The PDK used here is ASAP7 with modified .lib files: the timing, capacitance and power values were changed, while the .lef, .gds and wire RC files are unchanged. All results below are for the modified .lib, and differ from what the original PDK gives.

### src/rtl/host_cfg_cmd_decoder.sv
// Host command byte-stream parser: decodes framed SYNC/ID/VALUE/CHK writes into
// one-cycle register strobes, flags frame errors and counts good/bad frames.
`timescale 1ns/1ps
module host_cfg_cmd_decoder #(
  parameter logic [7:0]  NBW_MIN        = 8'd1,
  parameter logic [7:0]  NBW_MAX        = 8'd200,
  parameter logic [15:0] TIMEOUT_CYCLES = 16'd1024,
  parameter logic [7:0]  SYNC_BYTE      = 8'hA5
) (
  input  logic        PCIE_dma_engine_clk,
  input  logic        rst,
  input  logic [7:0]  cmd_data,
  input  logic        cmd_valid,
  output logic        cmd_ready,
  output logic [7:0]  narrow_band_width,
  output logic        narrow_band_width_en,
  output logic [1:0]  filter_mode,
  output logic        filter_mode_en,
  output logic [7:0]  start_cmp_position,
  output logic        start_cmp_position_en,
  output logic        cmd_err,
  output logic [1:0]  cmd_err_code,
  output logic [15:0] frame_ok_cnt,
  output logic [15:0] frame_err_cnt
);

  typedef enum logic [2:0] {IDLE, GET_ID, GET_VAL, GET_CHK, APPLY} state_t;

  localparam logic [1:0] ERR_CHECKSUM = 2'd0;
  localparam logic [1:0] ERR_UNKNOWN  = 2'd1;
  localparam logic [1:0] ERR_RANGE    = 2'd2;
  localparam logic [1:0] ERR_TIMEOUT  = 2'd3;

  state_t      state_reg, state_next;
  logic [7:0]  reg_id_reg, reg_id_next;
  logic [7:0]  value_reg, value_next;
  logic [7:0]  chk_reg, chk_next;
  logic [15:0] gap_cnt_reg, gap_cnt_next;

  logic [7:0]  nbw_reg, nbw_next;
  logic        nbw_en_reg, nbw_en_next;
  logic [1:0]  fm_reg, fm_next;
  logic        fm_en_reg, fm_en_next;
  logic [7:0]  scp_reg, scp_next;
  logic        scp_en_reg, scp_en_next;
  logic        err_reg, err_next;
  logic [1:0]  err_code_reg, err_code_next;
  logic [15:0] frame_ok_cnt_reg, frame_ok_cnt_next;
  logic [15:0] frame_err_cnt_reg, frame_err_cnt_next;

  logic xfer;
  logic chk_good;
  logic id_known;
  logic in_range;

  assign cmd_ready = !rst && (state_reg != APPLY);
  assign xfer      = cmd_valid && cmd_ready;

  assign chk_good = (chk_reg == (reg_id_reg ^ value_reg ^ 8'h5A));
  assign id_known = (reg_id_reg == 8'h01) || (reg_id_reg == 8'h02) || (reg_id_reg == 8'h03);

  always_comb begin
    in_range = 1'b1;
    case (reg_id_reg)
      8'h01:   in_range = (value_reg >= NBW_MIN) && (value_reg <= NBW_MAX);
      8'h02:   in_range = (value_reg[7:2] == 6'd0);
      default: in_range = 1'b1;
    endcase
  end

  always_comb begin
    state_next    = state_reg;
    reg_id_next   = reg_id_reg;
    value_next    = value_reg;
    chk_next      = chk_reg;
    gap_cnt_next  = gap_cnt_reg;
    nbw_next      = nbw_reg;
    nbw_en_next   = 1'b0;
    fm_next       = fm_reg;
    fm_en_next    = 1'b0;
    scp_next      = scp_reg;
    scp_en_next   = 1'b0;
    err_next      = 1'b0;
    err_code_next = err_code_reg;

    case (state_reg)
      IDLE: begin
        if (xfer && (cmd_data == SYNC_BYTE)) begin
          state_next = GET_ID;
        end
      end
      GET_ID, GET_VAL, GET_CHK: begin
        if (xfer) begin
          gap_cnt_next = 16'd0;
          case (state_reg)
            GET_ID: begin
              reg_id_next = cmd_data;
              state_next  = GET_VAL;
            end
            GET_VAL: begin
              value_next = cmd_data;
              state_next = GET_CHK;
            end
            default: begin
              chk_next   = cmd_data;
              state_next = APPLY;
            end
          endcase
        end else if (gap_cnt_reg == TIMEOUT_CYCLES) begin
          // A byte landing on the limit cycle wins; only a silent limit cycle aborts.
          state_next    = IDLE;
          err_next      = 1'b1;
          err_code_next = ERR_TIMEOUT;
        end else begin
          gap_cnt_next = gap_cnt_reg + 16'd1;
        end
      end
      APPLY: begin
        state_next = IDLE;
        if (!chk_good) begin
          err_next      = 1'b1;
          err_code_next = ERR_CHECKSUM;
        end else if (!id_known) begin
          err_next      = 1'b1;
          err_code_next = ERR_UNKNOWN;
        end else if (!in_range) begin
          err_next      = 1'b1;
          err_code_next = ERR_RANGE;
        end else begin
          case (reg_id_reg)
            8'h01: begin
              nbw_next    = value_reg;
              nbw_en_next = 1'b1;
            end
            8'h02: begin
              fm_next    = value_reg[1:0];
              fm_en_next = 1'b1;
            end
            default: begin
              scp_next    = value_reg;
              scp_en_next = 1'b1;
            end
          endcase
        end
      end
      default: state_next = IDLE;
    endcase

    if (state_next == IDLE) begin
      gap_cnt_next = 16'd0;
    end
  end

  always_comb begin
    frame_ok_cnt_next  = frame_ok_cnt_reg;
    frame_err_cnt_next = frame_err_cnt_reg;
    if ((nbw_en_next || fm_en_next || scp_en_next) && (frame_ok_cnt_reg != 16'hFFFF)) begin
      frame_ok_cnt_next = frame_ok_cnt_reg + 16'd1;
    end
    if (err_next && (frame_err_cnt_reg != 16'hFFFF)) begin
      frame_err_cnt_next = frame_err_cnt_reg + 16'd1;
    end
  end

  always_ff @(posedge PCIE_dma_engine_clk) begin
    if (rst) begin
      state_reg         <= IDLE;
      reg_id_reg        <= 8'd0;
      value_reg         <= 8'd0;
      chk_reg           <= 8'd0;
      gap_cnt_reg       <= 16'd0;
      nbw_reg           <= 8'd0;
      nbw_en_reg        <= 1'b0;
      fm_reg            <= 2'd0;
      fm_en_reg         <= 1'b0;
      scp_reg           <= 8'd0;
      scp_en_reg        <= 1'b0;
      err_reg           <= 1'b0;
      err_code_reg      <= 2'd0;
      frame_ok_cnt_reg  <= 16'd0;
      frame_err_cnt_reg <= 16'd0;
    end else begin
      state_reg         <= state_next;
      reg_id_reg        <= reg_id_next;
      value_reg         <= value_next;
      chk_reg           <= chk_next;
      gap_cnt_reg       <= gap_cnt_next;
      nbw_reg           <= nbw_next;
      nbw_en_reg        <= nbw_en_next;
      fm_reg            <= fm_next;
      fm_en_reg         <= fm_en_next;
      scp_reg           <= scp_next;
      scp_en_reg        <= scp_en_next;
      err_reg           <= err_next;
      err_code_reg      <= err_code_next;
      frame_ok_cnt_reg  <= frame_ok_cnt_next;
      frame_err_cnt_reg <= frame_err_cnt_next;
    end
  end

  assign narrow_band_width     = nbw_reg;
  assign narrow_band_width_en  = nbw_en_reg;
  assign filter_mode           = fm_reg;
  assign filter_mode_en        = fm_en_reg;
  assign start_cmp_position    = scp_reg;
  assign start_cmp_position_en = scp_en_reg;
  assign cmd_err               = err_reg;
  assign cmd_err_code          = err_code_reg;
  assign frame_ok_cnt          = frame_ok_cnt_reg;
  assign frame_err_cnt         = frame_err_cnt_reg;

endmodule

### config.mk
export PLATFORM = asap7
export DESIGN_NAME = host_cfg_cmd_decoder
export DESIGN_NICKNAME = d
export VERILOG_FILES = /design/src/rtl/host_cfg_cmd_decoder.sv
export SDC_FILE = /design/constraint.sdc
export NUM_CORES = 1
export LEC_CHECK = 0
export BUFFER_PORTS_ARGS = -buffer_cell BUFx2_ASAP7_75t_R
export CORE_MARGIN = 1
export CORE_UTILIZATION = 40
export CORNER = TC
export DETAILED_ROUTE_END_ITERATION = 6
export MAX_ROUTING_LAYER = M5
export SETUP_SLACK_MARGIN = 2.0
export SYNTH_ARGS = -nofsm -noshare
export SYNTH_HDL_FRONTEND = slang
export SYNTH_SLANG_ARGS = --single-unit
export TC_NLDM_LIB_FILES = /design/modified/asap7sc7p5t_AO_RVT_TT_nldm_211120.lib /design/modified/asap7sc7p5t_INVBUF_RVT_TT_nldm_220122.lib /design/modified/asap7sc7p5t_OA_RVT_TT_nldm_211120.lib /design/modified/asap7sc7p5t_SIMPLE_RVT_TT_nldm_211120.lib /design/modified/asap7sc7p5t_SEQ_RVT_TT_nldm_220123.lib
### constraint.sdc
# times in ps, capacitances in fF
create_clock -name PCIE_dma_engine_clk -period 300 [get_ports PCIE_dma_engine_clk]
set_input_delay 30 -clock PCIE_dma_engine_clk [delete_from_list [all_inputs] [get_ports PCIE_dma_engine_clk]]
set_output_delay 30 -clock PCIE_dma_engine_clk [all_outputs]
set_load 0.5 [all_outputs]
### asap7_excerpts/config.mk
# Excerpt of asap7/config.mk
# The design's config.mk overrides what is set with ?=.
export DONT_USE_CELLS          = *x1p*_ASAP7* *xp*_ASAP7*
export DONT_USE_CELLS          += SDF* ICG*
export MIN_ROUTING_LAYER       ?= M2
export MIN_CLK_ROUTING_LAYER   ?= M4
export MAX_ROUTING_LAYER       ?= M7
### asap7_excerpts/tech.lef
# Excerpt of asap7/lef/asap7_tech_1x_201209.lef
LAYER M2
  TYPE ROUTING ;
  DIRECTION HORIZONTAL ;
  WIDTH 0.018 ;
  PITCH 0.045 0.036 ;
END M2
LAYER M3
  TYPE ROUTING ;
  DIRECTION VERTICAL ;
  PITCH 0.036 ;
  WIDTH 0.018 ;
END M3
LAYER M4
  TYPE ROUTING ;
  DIRECTION HORIZONTAL ;
  PITCH 0.048 ;
  WIDTH 0.024 ;
END M4
LAYER M5
  TYPE ROUTING ;
  DIRECTION VERTICAL ;
  PITCH 0.048 ;
  WIDTH 0.024 ;
END M5
LAYER M6
  TYPE ROUTING ;
  DIRECTION HORIZONTAL ;
  PITCH 0.064 ;
  WIDTH 0.032 ;
END M6
LAYER M7
  TYPE ROUTING ;
  DIRECTION VERTICAL ;
  PITCH 0.064 ;
  WIDTH 0.032 ;
  TYPE ROUTING ;
  DIRECTION VERTICAL ;
END M7
# Excerpt of asap7/lef/asap7sc7p5t_28_R_1x_220121a.lef
SITE asap7sc7p5t
  CLASS CORE ;
  SIZE 0.054 BY 0.270 ;
END asap7sc7p5t
### asap7_excerpts/setRC.tcl
# Excerpt of asap7/setRC.tcl
# kohm/um and fF/um, for estimates until the routed wires are extracted.
set_layer_rc -layer M2 -resistance 4.62311E-02 -capacitance 1.84542E-01
set_layer_rc -layer M3 -resistance 3.63251E-02 -capacitance 1.53955E-01
set_layer_rc -layer M4 -resistance 2.03083E-02 -capacitance 1.89434E-01
set_layer_rc -layer M5 -resistance 1.93005E-02 -capacitance 1.71593E-01
set_layer_rc -layer M6 -resistance 1.18619E-02 -capacitance 1.76146E-01
set_layer_rc -layer M7 -resistance 1.25311E-02 -capacitance 1.47030E-01
set_wire_rc -signal -resistance 3.23151E-02 -capacitance 1.73323E-01
set_wire_rc -clock -resistance 5.13971E-02 -capacitance 1.44549E-01
### asap7_excerpts/modified/cells.lib
/* Modified .lib (not the original ASAP7 values) */
/* Excerpt of the modified library that the flow read. Cells: for some kinds of gate, the type with
   the most total area after synthesis of run 1. Some cells of the worst setup path after synthesis
   of run 1 are included. Some of that path's arcs have their delay table, with only the index
   points near the path's slews and loads. Where several tables fit an arc's edges, the slowest sets
   its delay; tables that set no delay on this path are left out. The other tables are samples, cut
   to their first index points. All files have the units and conditions of the first. Everything
   else is left out. */
/* /design/modified/asap7sc7p5t_AO_RVT_TT_nldm_211120.lib (modified) */
library (asap7sc7p5t_AO_RVT_TT_nldm_211120) {
  delay_model : table_lookup;
  capacitive_load_unit (1,ff);
  leakage_power_unit : "1pW";
  time_unit : "1ps";
  voltage_unit : "1V";
  nom_voltage : 0.7;
  lu_table_template (delay_template_7x7_x1) {
    variable_1 : input_net_transition;
    variable_2 : total_output_net_capacitance;
  }
  cell (AO21x1_ASAP7_75t_R) {
    area : 0.08748;
    leakage_power () {
      value : 242.666;
    }
    pin (Y) {
      direction : output;
      function : "(A1 * A2) + (B)";
      timing () {
        related_pin : "A1";
        timing_sense : positive_unate;
        timing_type : combinational;
        cell_rise (delay_template_7x7_x1) {
          index_1 ("5, 10");
          index_2 ("0.72, 1.44");
          values ( \
            "13.6311, 16.3065", \
            "14.5368, 17.211" \
          );
        }
      }
    }
    pin (A1) {
      direction : input;
      capacitance : 0.539344;
    }
    pin (A2) {
      direction : input;
      capacitance : 0.552919;
    }
    pin (B) {
      direction : input;
      capacitance : 0.553615;
    }
  }
}
/* /design/modified/asap7sc7p5t_INVBUF_RVT_TT_nldm_220122.lib (modified) */
library (asap7sc7p5t_INVBUF_RVT_TT_nldm_211120) {
  lu_table_template (delay_template_7x7_x1) {
    variable_1 : input_net_transition;
    variable_2 : total_output_net_capacitance;
  }
  cell (BUFx2_ASAP7_75t_R) {
    area : 0.0729;
    leakage_power () {
      value : 193.725;
    }
    pin (Y) {
      direction : output;
      function : "A";
      timing () {
        related_pin : "A";
        timing_sense : positive_unate;
        timing_type : combinational;
        cell_rise (delay_template_7x7_x1) {
          index_1 ("5, 10, 20");
          index_2 ("1.44, 2.88, 5.76");
          values ( \
            "15.2538, 18.2403, 23.6219", \
            "16.855, 19.7787, 25.259", \
            "19.7649, 22.7083, 28.0662" \
          );
        }
      }
    }
    pin (A) {
      direction : input;
      capacitance : 0.566336;
    }
  }
  cell (INVx1_ASAP7_75t_R) {
    area : 0.04374;
    leakage_power () {
      value : 81.8541;
    }
    pin (Y) {
      direction : output;
      function : "!A";
      timing () {
        related_pin : "A";
        timing_sense : negative_unate;
        timing_type : combinational;
        cell_rise (delay_template_7x7_x1) {
          index_1 ("5, 10");
          index_2 ("0.72, 1.44, 2.88");
          values ( \
            "5.18036, 7.38094, 11.6816", \
            "6.52452, 8.71193, 12.9847" \
          );
        }
      }
    }
    pin (A) {
      direction : input;
      capacitance : 0.836903;
    }
  }
}
/* /design/modified/asap7sc7p5t_OA_RVT_TT_nldm_211120.lib (modified) */
library (asap7sc7p5t_OA_RVT_TT_nldm_211120) {
  lu_table_template (delay_template_7x7_x1) {
    variable_1 : input_net_transition;
    variable_2 : total_output_net_capacitance;
  }
  power_lut_template (power_template_7x7_x1) {
    variable_1 : input_transition_time;
    variable_2 : total_output_net_capacitance;
  }
  cell (OA211x2_ASAP7_75t_R) {
    area : 0.11664;
    leakage_power () {
      value : 307.385;
    }
    pin (Y) {
      direction : output;
      function : "(A1 * B * C) + (A2 * B * C)";
      timing () {
        related_pin : "A1";
        timing_sense : positive_unate;
        timing_type : combinational;
        cell_rise (delay_template_7x7_x1) {
          index_1 ("5, 10");
          index_2 ("1.44, 2.88");
          values ( \
            "21.3603, 24.7597", \
            "22.5044, 25.9081" \
          );
        }
      }
      internal_power () {
        related_pin : "C";
        when : "(!A1 * A2 * B)";
        rise_power (power_template_7x7_x1) {
          index_1 ("5, 10, 20");
          index_2 ("1.44, 2.88, 5.76");
          values ( \
            "0.12954, 0.133795, 0.139232", \
            "0.128183, 0.132534, 0.138344", \
            "0.127217, 0.131234, 0.136695" \
          );
        }
      }
    }
    pin (A1) {
      direction : input;
      capacitance : 0.619877;
    }
    pin (A2) {
      direction : input;
      capacitance : 0.656473;
    }
    pin (B) {
      direction : input;
      capacitance : 0.500141;
    }
    pin (C) {
      direction : input;
      capacitance : 0.513657;
    }
  }
}
/* /design/modified/asap7sc7p5t_SIMPLE_RVT_TT_nldm_211120.lib (modified) */
library (asap7sc7p5t_SIMPLE_RVT_TT_nldm_211120) {
  lu_table_template (delay_template_7x7_x1) {
    variable_1 : input_net_transition;
    variable_2 : total_output_net_capacitance;
  }
  power_lut_template (power_template_7x7_x1) {
    variable_1 : input_transition_time;
    variable_2 : total_output_net_capacitance;
  }
  cell (AND2x4_ASAP7_75t_R) {
    area : 0.1458;
    pin (Y) {
      direction : output;
      function : "(A * B)";
      timing () {
        related_pin : "B";
        timing_sense : positive_unate;
        timing_type : combinational;
        cell_rise (delay_template_7x7_x1) {
          index_1 ("10, 20");
          index_2 ("2.88, 5.76");
          values ( \
            "19.7753, 23.2839", \
            "22.9096, 26.4092" \
          );
        }
      }
    }
    pin (A) {
      direction : input;
      capacitance : 0.920538;
    }
    pin (B) {
      direction : input;
      capacitance : 0.887775;
    }
  }
  cell (AND3x1_ASAP7_75t_R) {
    area : 0.08748;
    leakage_power () {
      value : 93.7068;
    }
    pin (Y) {
      direction : output;
      function : "(A * B * C)";
    }
    pin (A) {
      direction : input;
      capacitance : 0.53078;
    }
    pin (B) {
      direction : input;
      capacitance : 0.497714;
    }
    pin (C) {
      direction : input;
      capacitance : 0.497061;
    }
  }
  cell (NAND2x1_ASAP7_75t_R) {
    area : 0.08748;
    leakage_power () {
      value : 133.204;
    }
    pin (Y) {
      direction : output;
      function : "(!A) + (!B)";
      timing () {
        related_pin : "A";
        timing_sense : negative_unate;
        timing_type : combinational;
        cell_rise (delay_template_7x7_x1) {
          index_1 ("5, 10");
          index_2 ("0.72, 1.44");
          values ( \
            "9.85825, 12.6742", \
            "11.4879, 14.3963" \
          );
        }
      }
      internal_power () {
        related_pin : "B";
        rise_power (power_template_7x7_x1) {
          index_1 ("5, 10, 20");
          index_2 ("0.72, 1.44");
          values ( \
            "0.149299, 0.155238", \
            "0.143426, 0.148079", \
            "0.137615, 0.141156" \
          );
        }
      }
    }
    pin (A) {
      direction : input;
      capacitance : 0.901067;
    }
    pin (B) {
      direction : input;
      capacitance : 0.901201;
    }
  }
  cell (NOR2x1_ASAP7_75t_R) {
    area : 0.08748;
    leakage_power () {
      value : 82.8834;
    }
    pin (Y) {
      direction : output;
      function : "(!A * !B)";
      timing () {
        related_pin : "A";
        timing_sense : negative_unate;
        timing_type : combinational;
        cell_rise (delay_template_7x7_x1) {
          index_1 ("5, 10");
          index_2 ("0.72, 1.44, 2.88");
          values ( \
            "8.16661, 10.6354, 15.4988", \
            "9.48967, 11.9779, 16.8667" \
          );
        }
      }
    }
    pin (A) {
      direction : input;
      capacitance : 0.991346;
    }
    pin (B) {
      direction : input;
      capacitance : 1.00701;
    }
  }
  cell (OR3x1_ASAP7_75t_R) {
    area : 0.08748;
    leakage_power () {
      value : 172.876;
    }
    pin (Y) {
      direction : output;
      function : "(A) + (B) + (C)";
    }
    pin (A) {
      direction : input;
      capacitance : 0.656575;
    }
    pin (B) {
      direction : input;
      capacitance : 0.613899;
    }
    pin (C) {
      direction : input;
      capacitance : 0.614216;
    }
  }
  cell (OR4x1_ASAP7_75t_R) {
    area : 0.10206;
    pin (Y) {
      direction : output;
      function : "(A) + (B) + (C) + (D)";
      timing () {
        related_pin : "D";
        timing_sense : positive_unate;
        timing_type : combinational;
        cell_fall (delay_template_7x7_x1) {
          index_1 ("20, 40");
          index_2 ("2.88, 5.76");
          values ( \
            "44.1983, 53.9181", \
            "47.1611, 56.878" \
          );
        }
      }
    }
    pin (A) {
      direction : input;
      capacitance : 0.661754;
    }
    pin (B) {
      direction : input;
      capacitance : 0.612559;
    }
    pin (C) {
      direction : input;
      capacitance : 0.608032;
    }
    pin (D) {
      direction : input;
      capacitance : 0.629628;
    }
  }
  cell (XNOR2x2_ASAP7_75t_R) {
    area : 0.16038;
    leakage_power () {
      value : 461.247;
    }
    pin (Y) {
      direction : output;
      function : "(A * B) + (!A * !B)";
    }
    pin (A) {
      direction : input;
      capacitance : 1.06019;
    }
    pin (B) {
      direction : input;
      capacitance : 1.02498;
    }
  }
  cell (XOR2x2_ASAP7_75t_R) {
    area : 0.16038;
    pin (Y) {
      direction : output;
      function : "(A * !B) + (!A * B)";
      timing () {
        related_pin : "B";
        timing_sense : negative_unate;
        timing_type : combinational;
        when : "A";
        cell_rise (delay_template_7x7_x1) {
          index_1 ("10, 20");
          index_2 ("1.44, 2.88");
          values ( \
            "36.3314, 40.3494", \
            "40.0038, 44.0213" \
          );
        }
      }
    }
    pin (A) {
      direction : input;
      capacitance : 1.00371;
    }
    pin (B) {
      direction : input;
      capacitance : 1.05951;
    }
  }
}
/* /design/modified/asap7sc7p5t_SEQ_RVT_TT_nldm_220123.lib (modified) */
library (asap7sc7p5t_SEQ_RVT_TT_nldm_220123) {
  lu_table_template (delay_template_7x7) {
    variable_1 : input_net_transition;
    variable_2 : total_output_net_capacitance;
  }
  power_lut_template (passive_power_template_7x1) {
    variable_1 : input_transition_time;
  }
  cell (DFFHQNx1_ASAP7_75t_R) {
    area : 0.2916;
    leakage_power () {
      value : 266.495;
    }
    pin (QN) {
      direction : output;
      function : "IQN";
      timing () {
        related_pin : "CLK";
        timing_sense : non_unate;
        timing_type : rising_edge;
        cell_fall (delay_template_7x7) {
          index_1 ("5, 10, 20");
          index_2 ("1.44, 2.88, 5.76");
          values ( \
            "52.6543, 61.3027, 74.226", \
            "54.4612, 63.1104, 76.0342", \
            "57.865, 66.5125, 79.4395" \
          );
        }
      }
    }
    pin (CLK) {
      direction : input;
      capacitance : 0.427262;
      internal_power () {
        when : "(!D * !QN)";
        fall_power (passive_power_template_7x1) {
          index_1 ("5, 10");
          values ( \
            "0.350041, 0.347947" \
          );
        }
      }
    }
    pin (D) {
      direction : input;
      capacitance : 0.50294;
    }
    ff (IQN,IQNN) {
      clocked_on : "CLK";
      next_state : "!D";
    }
  }
}
The following results are with the modified .lib, not the original.
-- The excerpt's cells in the synthesized netlist of run 1
- cells by type (cell ; number ; total area (sq um)):
    DFFHQNx1 ; 99 ; 28.868
    NAND2x1 ; 81 ; 7.086
    OA211x2 ; 47 ; 5.482
    INVx1 ; 84 ; 3.674
    AND3x1 ; 37 ; 3.237
    XNOR2x2 ; 12 ; 1.925
    AO21x1 ; 21 ; 1.837
    OR3x1 ; 19 ; 1.662
    NOR2x1 ; 18 ; 1.575
    BUFx2 ; 17 ; 1.239
    OR4x1 ; 12 ; 1.225
    XOR2x2 ; 5 ; 0.802
    AND2x4 ; 1 ; 0.146
    types not in the excerpt (25) ; 97 ; 11.941
    all cells ; 550 ; 70.698

-- Slew, load and delay along the worst setup path after synthesis of run 1
No wires, ideal clock.
- path type: register to register
- clock arrival at the launching flip-flop: 0.0 ps
- arc by arc (cell ; arc ; edges ; slew at the input (ps) ; load capacitance (fF) ; arc delay (ps) ; output arrival (ps)):
    DFFHQNx1 ; CLK to QN ; rise to fall ; 0.0 ; 4.76 ; 67.9 ; 67.9
    OR4x1 ; A to Y ; fall to fall ; 48.7 ; 2.50 ; 45.3 ; 113.2
    OR4x1 ; D to Y ; fall to fall ; 23.5 ; 3.14 ; 45.6 ; 158.8
    OR5x1 ; E to Y ; fall to fall ; 26.9 ; 3.26 ; 55.4 ; 214.2
    OR4x1 ; C to Y ; fall to fall ; 30.0 ; 1.96 ; 41.8 ; 255.9
    OR2x2 ; B to Y ; fall to fall ; 20.2 ; 1.54 ; 24.3 ; 280.2
    XOR2x2 ; B to Y ; fall to rise ; 10.4 ; 0.89 ; 34.9 ; 315.2
    AND2x4 ; B to Y ; rise to rise ; 11.0 ; 0.50 ; 17.2 ; 332.4
- arrival: 332.4 ps
- data required time: 285.2 ps
- slack: -47.1 ps

The following results are with the modified .lib, not the original.
==> flow_metrics.env, run 1 <==
export IMPL_status="finished, violations left"
export IMPL_violations="negative setup slack"
export IMPL_fin_skew_ps=4.79
export IMPL_p_int_mw=0.326
export IMPL_drv_slew=0
export IMPL_post_route_util_pct=54.0
export IMPL_grt_pass1_wl_mm=2.42
export IMPL_syn_area_um2=70.7
export IMPL_cp_cell_sequence="BUFx3 > XOR2x1 > XNOR2x2 > NAND2x1 > OR5x1 > BUFx3 > OR3x1 > OR5x1 > AOI211x1"
export IMPL_p_comb_share_pct=6.5
export IMPL_core_um2=171
export IMPL_die_h_um=15.3
export IMPL_synth_seq_area_share_pct=40.8
export IMPL_holdWs_ps=5.18
export IMPL_wirelength_mm=1.47
export IMPL_m3_length_um=700
export IMPL_ys_ff_latch=99
export IMPL_crit_path_max_fanout=4
export IMPL_clk_latency_ps=59
export IMPL_pwr_share_clk_pct=42.1
export IMPL_report_power_total_mw=0.463
export IMPL_vias_per_cell=6.46
export IMPL_cts_max_level=3
export IMPL_wire_per_inst_um=1.76
export IMPL_vdd_drop_max_uv=1860
export IMPL_power_switching_mw=0.137
export IMPL_crit_family="simple AND/OR/NAND/NOR gates"
export IMPL_cp_num_buf_inv=2
export IMPL_slew_limit_headroom_pct=62.1
export IMPL_min_period_over_period_pct=110
export IMPL_die_area_um2=234
export IMPL_fin_ws_ps=-28.8
export IMPL_route_detailed_drc=0
export IMPL_cp_slowest_stage_delay_ps=63
export IMPL_tightest_slew_ps=121
export IMPL_antenna_cells=0
export IMPL_synth_cell_types=38
export IMPL_portBuffers=67
export IMPL_power_leakage_nw=154
export IMPL_critPathArrivalTime_ps=372
export IMPL_ios=68
export IMPL_power_frac_seq_pct=51.4
export IMPL_hpwl_mm=1.10
export IMPL_grt_max_degree=36
export IMPL_hold_viol=0
export IMPL_final_cell_mix="108 x BUFx3, 97 x DFFHQNx1, 85 x INVx1, 80 x BUFx2, 71 x NAND2x1"
export IMPL_synthCells=550
export IMPL_wl_m2_um=626
export IMPL_yosysWarnings=1
export IMPL_crit_path_start_kind="flop"
export IMPL_avgSynthCellArea_um2=0.129
export IMPL_postRouteAntennaNets=0
export IMPL_async_reset_ff_share_pct=0
export IMPL_cts_tree="built"
export IMPL_fillCellCount=920
export IMPL_crit_path_top_delay_cell="DFFHQNx1"
export IMPL_drive_gt1_share_pct=46.8
export IMPL_clkSinkCount=99
export IMPL_grtUsageTotal_pct=10.4
export IMPL_drt_pass1_iter_count=4
export IMPL_syn_num_nets=561
export IMPL_synth_ff_type="DFFHQNx1"
export IMPL_switching_share_pct=29.5
export IMPL_dr_wl_m4_um=94
export IMPL_grt_pass1_vias=5216
export IMPL_hold_class="input port to flop"
export IMPL_syn2layout_area_growth_pct=30.9
export IMPL_gp_congestion=0.633
export IMPL_cts_clk_slew_worst_paths_ps=25
export IMPL_setup_viol=47
export IMPL_start_util_pct=41.2
export IMPL_endpoint_kind="flop"
export IMPL_numCtsBuffers=9
export IMPL_finalNetCount=748
export IMPL_power_density_mw_per_mm2=5010
export IMPL_final_common_cell="BUFx3"
export IMPL_drv_cap=0
export IMPL_rows=48
export IMPL_critPathKind="flop to flop"
export IMPL_required_ps=344
export IMPL_clock_root_buffer="BUFx4"
export IMPL_min_period_ps=329
export IMPL_drtIter0Drc=137
export IMPL_grt_overflow=0
export IMPL_vias=5412
export IMPL_die_w_um=15.3
export IMPL_clockBufferDepth=2
export IMPL_fmax_mhz=3040
export IMPL_grt_setup_unrepaired="yes"
cells in the mapped netlist (3+ instances only):
library cell   n  area share, %
INVx1         84            5.2
OA21x2         6           0.87
BUFx6f         3           0.62
XOR2x2         5            1.1
AND2x2        15            1.9
AND3x1        37            4.6
BUFx3          4           0.49
NAND2x1       81             10
OR3x1         19            2.4
AND4x1         7            1.0
AO21x1        21            2.6
XNOR2x2       12            2.7
OR2x2         11            1.4
XNOR2x1        5            1.2
BUFx2         17            1.8
AND5x1         5           0.82
OA211x2       47            7.8
NAND3x1        4           0.91
OR4x1         12            1.7
AOI21x1        4           0.66
OAI21x1        6           0.99
DFFHQNx1      99             41
OR5x1          8            1.3
NOR2x1        18            2.2
area by class of cell:
cell class	instances	area (um^2)	area share (%)
Clock buffer	14	1.41	1.53
Clock inverter	2	0.117	0.126
Inverter	84	3.67	3.97
Multi-Input combinational cell	341	38.0	41.1
Sequential cell	99	28.9	31.2
Tap cell	96	2.80	3.03
Timing Repair Buffer	202	17.6	19.0
stage by stage:
stage	TNS (ps)	instance area [um^2]	std cells	worst slack, ps
2_1_floorplan	-785	71.8	550	-42.7
3_3_place_gp	-781	86.6	791	-32.6
3_5_place_dp	-860	86.6	791	-34.9
4_1_cts	-680	92.0	835	-30.7
6_report	-716	92.5	838	-28.8
5_1_grt	-1049	92.5	838	-35.8
what timing repair did:
action / 4_1_cts / 5_1_grt
setup buffers: 16 / 3
endpoints found under the setup margin: 50 / 52
cloned: 5 / 0
resized for setup: 28 / 5
hold buffers: 8 / 0
pin swaps: 38 / 17
hold endpoints to repair: 24 / 0
worst paths after layout:
check	slack (ps)	from	cells after the start	to
hold reg to reg	57	cmd_err_code[0]	1	cmd_err_code[0]
hold / removal	5	cmd_valid	3	state_reg[0]
setup / recovery	-29	reg_id_reg[4]	9	frame_ok_cnt[13]
setup reg to reg	-29	reg_id_reg[4]	9	frame_ok_cnt[13]
per-layer routing:
layer | global-route usage [%] | share of wire (%)
M3 | 15.5 | 48
M4 | 2.17 | 6.4
M5 | 2.47 | 3.3
M6 | - | 0
M7 | - | 0
M2 | 18.8 | 43
logic make-up after synthesis:
family	synth area share, %
compound gates	15.8
flops	40.8
buf+inv	8.39
xor+xnor	5.34
simple gates	29.6
worst min-delay path, delay by kind of cell:
family	cells	cell delay (ps)
compound gates	2	32
buf+inv	1	16
power groups by stage:
stage                     logic [mW]  clock network, mW  registers (mW)
after floorplan               0.0158                  0           0.249
after global placement        0.0269                  0           0.248
after detailed placement      0.0271                  0           0.248
after CTS                     0.0300              0.197           0.238
after global routing          0.0318              0.208           0.238
final                         0.0302              0.195           0.238
Power figures use the tool's default switching activity.
==> run 2, diff against run 1 <==
- CELL_PAD_IN_SITES_DETAIL_PLACEMENT: not set -> 2
- CELL_PAD_IN_SITES_GLOBAL_PLACEMENT: not set -> 2
- CORE_MARGIN: 1 -> not set
- CORE_UTILIZATION: 40 -> 34
- PLACE_DENSITY_LB_ADDON: not set -> 0.1
The following results are with the modified .lib, not the original.
==> run 2 against run 1 <==
  * The run still ends with negative setup slack unresolved
  * Clock power rose by 19%
  * Hold slack barely moved
  * Final cell count rose by 1.9%
  * Via count is 0.91% lower
  * Global-route usage fell by 0.13 points
  * Combinational power barely moved
  * Fmax shrank 0.89%
  * Clock skew decreased by 0.079 ps
  * Register-to-register slack lost 3 ps
  * Die area increased by 15%
  * Cell area increased by 1.4%
==> flow_metrics.env, run 2 (same netlist as run 1, synthesis figures left out) <==
export IMPL_drv_cap=0
export IMPL_drtIter0Drc=78
export IMPL_vias_per_cell=6.28
export IMPL_grtUsageTotal_pct=10.2
export IMPL_setup_viol=52
export IMPL_core_um2=206
export IMPL_die_w_um=16.4
export IMPL_place_area_um2=87.0
export IMPL_crit_path_max_fanout=6
export IMPL_syn2layout_area_growth_pct=32.8
export IMPL_drt_pass1_iter_count=4
export IMPL_wirelength_mm=1.71
export IMPL_cts_clk_slew_worst_paths_ps=25
export IMPL_antenna_cells=0
export IMPL_report_power_total_mw=0.501
export IMPL_start_util_pct=34.4
export IMPL_postRouteAntennaNets=0
export IMPL_power_switching_mw=0.146
export IMPL_min_period_over_period_pct=111
export IMPL_finalNetCount=754
export IMPL_portBuffers=67
export IMPL_wire_per_inst_um=2.00
export IMPL_critPathKind="flop to flop"
export IMPL_hold_viol=0
export IMPL_min_period_ps=332
export IMPL_p_int_mw=0.354
export IMPL_cts_tree="built"
export IMPL_slew_limit_headroom_pct=61.0
export IMPL_violations="negative setup slack"
export IMPL_power_density_mw_per_mm2=5330
export IMPL_die_h_um=16.4
export IMPL_drive_gt1_share_pct=47.2
export IMPL_drv_slew=0
export IMPL_grt_pass1_wl_mm=2.73
export IMPL_grt_max_degree=26
export IMPL_crit_path_start_kind="flop"
export IMPL_fin_ws_ps=-31.7
export IMPL_rrSetupSlack_ps=-32
export IMPL_critPathArrivalTime_ps=385
export IMPL_clock_root_buffer="BUFx4"
export IMPL_rows=53
export IMPL_fmax_mhz=3010
export IMPL_clk_latency_ps=59
export IMPL_required_ps=354
export IMPL_vias=5363
export IMPL_setup_tns_ps=-813
export IMPL_grt_setup_unrepaired="yes"
export IMPL_fillCellCount=1348
export IMPL_ios=68
export IMPL_clkSinkCount=99
export IMPL_p_comb_share_pct=6.1
export IMPL_vdd_drop_max_uv=2530
export IMPL_die_area_um2=270
export IMPL_tightest_slew_ps=125
export IMPL_status="finished, violations left"
export IMPL_fin_area_um2=93.9
export IMPL_power_frac_seq_pct=47.5
export IMPL_endpoint_kind="flop"
export IMPL_power_leakage_nw=158
export IMPL_numCtsBuffers=9
export IMPL_hold_class="input port to flop"
export IMPL_hpwl_mm=1.29
export IMPL_final_cell_mix="113 x BUFx3, 97 x DFFHQNx1, 84 x INVx1, 78 x BUFx2, 72 x NAND2x1"
export IMPL_grt_overflow=0
export IMPL_final_common_cell="BUFx3"
export IMPL_route_detailed_drc=0
export IMPL_fin_skew_ps=4.71
export IMPL_cts_max_level=3
export IMPL_gp_congestion=0.586
export IMPL_switching_share_pct=29.2
export IMPL_clockBufferDepth=2
export IMPL_grt_pass1_vias=5609
export IMPL_pwr_share_clk_pct=46.4
## run 2: power by group through the flow
stage | clock, mW | sequential [mW] | combinational [mW]
6_report | 0.232 | 0.238 | 0.0304
3_3_place_gp | 0 | 0.248 | 0.0264
3_5_place_dp | 0 | 0.248 | 0.0267
5_1_grt | 0.248 | 0.238 | 0.0322
4_1_cts | 0.237 | 0.238 | 0.0301
2_1_floorplan | 0 | 0.249 | 0.0158
## run 2: area by class of cell
cell class	instances	area, um^2	share of cell area [%]
clock buffers	14	1.78	1.89
flip-flops and latches	99	28.9	30.8
multi-input cells	341	38.0	40.5
well taps	106	3.09	3.29
inverters	84	3.67	3.91
clock inverters	2	0.146	0.155
repair buffers	208	18.3	19.5
## run 2: stage by stage
stage	worst slack, ps	instances	utilization [%]	hold WS [ps]
6_report	-31.7	854	45.7	5.21
5_1_grt	-40.1	854	45.7	4.40
4_1_cts	-31.2	849	45.2	2.16
3_5_place_dp	-34.4	802	42.3	57.6
3_3_place_gp	-33.6	802	42.3	58.1
2_1_floorplan	-42.7	550	-	29.1
## run 2: path summary, 6_finish.rpt
check | startpoint | to | cells after the start
hold / removal | cmd_valid | state_reg[0] | 3
hold reg to reg | cmd_err_code[0] | cmd_err_code[0] | 1
setup / recovery | reg_id_reg[2] | frame_ok_cnt[6] | 8
setup reg to reg | reg_id_reg[2] | frame_ok_cnt[6] | 8
## run 2: worst max-delay path, cell delays in order, from the launching register on
cell and delay, ps:
DFFHQNx1 69, XNOR2x2 44, XNOR2x2 33, NAND2x1 11, OR5x1 52, BUFx6f 24
OR4x1 43, XNOR2x1 28, AND2x2 20
## run 2: per-layer routing
layer | up-vias | share of wire, % | GRT usage [%] | wire length (um)
M7 | - | 0 | - | 0
M6 | 0 | 0 | - | 0
M5 | 0 | 2.9 | 2.22 | 50
M4 | 50 | 3.3 | 1.42 | 56
M3 | 127 | 49 | 16.1 | 842
M2 | 2963 | 45 | 18.5 | 763
M1 | 2223 | - | - | -
## run 2: timing repair
action	CTS	global route
setup endpoints to repair	58	58
setup buffers	21	6
cloned	2	0
pin swaps	35	21
resized for setup	23	6
hold buffers	8	0
endpoints found under the hold margin	24	0
==> run 3, diff against run 2 <==
- TNS_END_PERCENT: not set -> 50
The following results are with the modified .lib, not the original.
==> run 3 against run 2 <==
  * Hold slack lost 1.6 ps
  * The run still ends with negative setup slack unresolved
  * Fmax grew 0.60%
  * Combinational power shrank 3%
  * Non-clock buffer count is 11 lower
  * Routed wire length down 1.8%
==> flow_metrics.env, run 3 (same netlist as run 1, synthesis figures left out) <==
export IMPL_crit_path_top_delay_cell="DFFHQNx1"
export IMPL_grt_max_degree=59
export IMPL_numCtsBuffers=9
export IMPL_holdWs_ps=3.64
export IMPL_drt_pass1_iter_count=3
export IMPL_power_leakage_nw=153
export IMPL_portBuffers=67
export IMPL_antenna_cells=0
export IMPL_critPathKind="flop to flop"
export IMPL_power_density_mw_per_mm2=5010
export IMPL_vias=5315
export IMPL_fillCellCount=1337
export IMPL_final_seq_area_um2=28.9
export IMPL_fin_skew_ps=5.71
export IMPL_status="finished, violations left"
export IMPL_grt_pass1_wl_mm=2.69
export IMPL_grtUsageTotal_pct=10.1
export IMPL_cts_max_level=3
export IMPL_slew_limit_headroom_pct=75.1
export IMPL_crit_path_max_fanout=7
export IMPL_die_area_um2=270
export IMPL_grt_pass1_vias=5462
export IMPL_cts_clk_slew_worst_paths_ps=25
export IMPL_drv_cap=0
export IMPL_gp_congestion=0.585
export IMPL_start_util_pct=34.4
export IMPL_fmax_mhz=3030
export IMPL_grt_setup_unrepaired="yes"
export IMPL_cts_tree="built"
export IMPL_route_detailed_drc=0
export IMPL_drv_slew=0
export IMPL_cp_slowest_stage_delay_ps=68
export IMPL_drive_gt1_share_pct=46.4
export IMPL_dp_cells=799
export IMPL_ios=68
export IMPL_hold_class="input port to flop"
export IMPL_syn2layout_area_growth_pct=30.4
export IMPL_cp_cell_sequence="XNOR2x2 > XNOR2x2 > NAND2x1 > BUFx3 > OR4x1 > OA21x2 > BUFx3 > XNOR2x2 > AND2x2"
export IMPL_hold_viol=0
export IMPL_crit_path_start_kind="flop"
export IMPL_min_period_ps=330
export IMPL_rows=53
export IMPL_clock_root_buffer="BUFx4"
export IMPL_postRouteAntennaNets=0
export IMPL_fin_area_um2=92.2
export IMPL_critPathArrivalTime_ps=377
export IMPL_min_period_over_period_pct=110
export IMPL_required_ps=348
export IMPL_report_power_total_mw=0.462
export IMPL_grt_overflow=0
export IMPL_wirelength_mm=1.68
export IMPL_core_um2=206
export IMPL_fin_ws_ps=-29.7
export IMPL_finalNetCount=743
export IMPL_violations="negative setup slack"
export IMPL_wire_per_inst_um=2.00
export IMPL_drtIter0Drc=138
export IMPL_setup_viol=52
export IMPL_post_layout_nonfiller_instances=843
export IMPL_multi_input_area_um2=37.9
export IMPL_clockBufferDepth=2
export IMPL_die_w_um=16.4
export IMPL_final_cell_mix="105 x BUFx3, 99 x DFFHQNx1, 86 x INVx1, 76 x BUFx2, 65 x NAND2x1"
export IMPL_hpwl_mm=1.25
export IMPL_post_place_ws_ps=-35.4
export IMPL_place_area_um2=86.1
export IMPL_final_common_cell="BUFx3"
export IMPL_die_h_um=16.4
export IMPL_clkSinkCount=99
export IMPL_vdd_drop_max_uv=1770
export IMPL_endpoint_kind="flop"
export IMPL_vias_per_cell=6.30
export IMPL_crit_path_frequent_cell="XNOR2x2"
export IMPL_clk_latency_ps=60
export IMPL_tightest_slew_ps=79.6
[run 3: power by group]
group          internal [mW]  total, mW  switching, mW
logic                 0.0116     0.0295         0.0177
registers              0.237      0.238       0.000635
clock network         0.0701      0.195          0.125
[run 3: area by class of cell]
class | instances | area share, %
sequential | 99 | 31.3
timing repair buffer | 197 | 18.7
inverter | 84 | 3.98
clock buffer | 11 | 1.30
multi-input combinational | 341 | 41.1
tap | 106 | 3.35
clock inverter | 5 | 0.300
[run 3: path summary, 6_finish.rpt]
kind,start,end,slack [ps],cells past startpoint
setup / recovery,reg_id_reg[5],frame_err_cnt[0],-30,9
setup reg to reg,reg_id_reg[5],frame_err_cnt[0],-30,9
hold / removal,cmd_valid,state_reg[0],4,3
hold reg to reg,cmd_err_code[0],cmd_err_code[0],57,1
[run 3: through the flow]
stage,TNS [ps],utilization (%)
2_1_floorplan,-801,-
3_3_place_gp,-917,41.9
3_5_place_dp,-990,41.9
4_1_cts,-774,43.7
5_1_grt,-1223,44.9
6_report,-863,44.9
[run 3: critical path: cells and delay by family (launching register included)]
family	cells	cell delay, ps
compound gates	1	34
buf+inv	2	39
simple gates	3	68
xor+xnor	3	106
flops	1	68
[run 3: layer usage]
| layer | GRT usage [%] | wire length (um) | vias up |
|---|---|---|---|
| M2 | 17.8 | 742 | 2942 |
| M3 | 15.8 | 826 | 127 |
| M6 | - | 0 | 0 |
| M5 | 2.45 | 51 | 0 |
| M4 | 1.49 | 62 | 47 |
| M7 | - | 0 | - |
| M1 | - | - | 2199 |
[run 3: repair_timing]
action,4_1_cts,5_1_grt
resized for setup,14,29
setup buffers,9,7
hold endpoints to repair,24,0
hold buffers,8,0
pin swaps,31,26
cloned,1,3
setup endpoints to repair,50,66
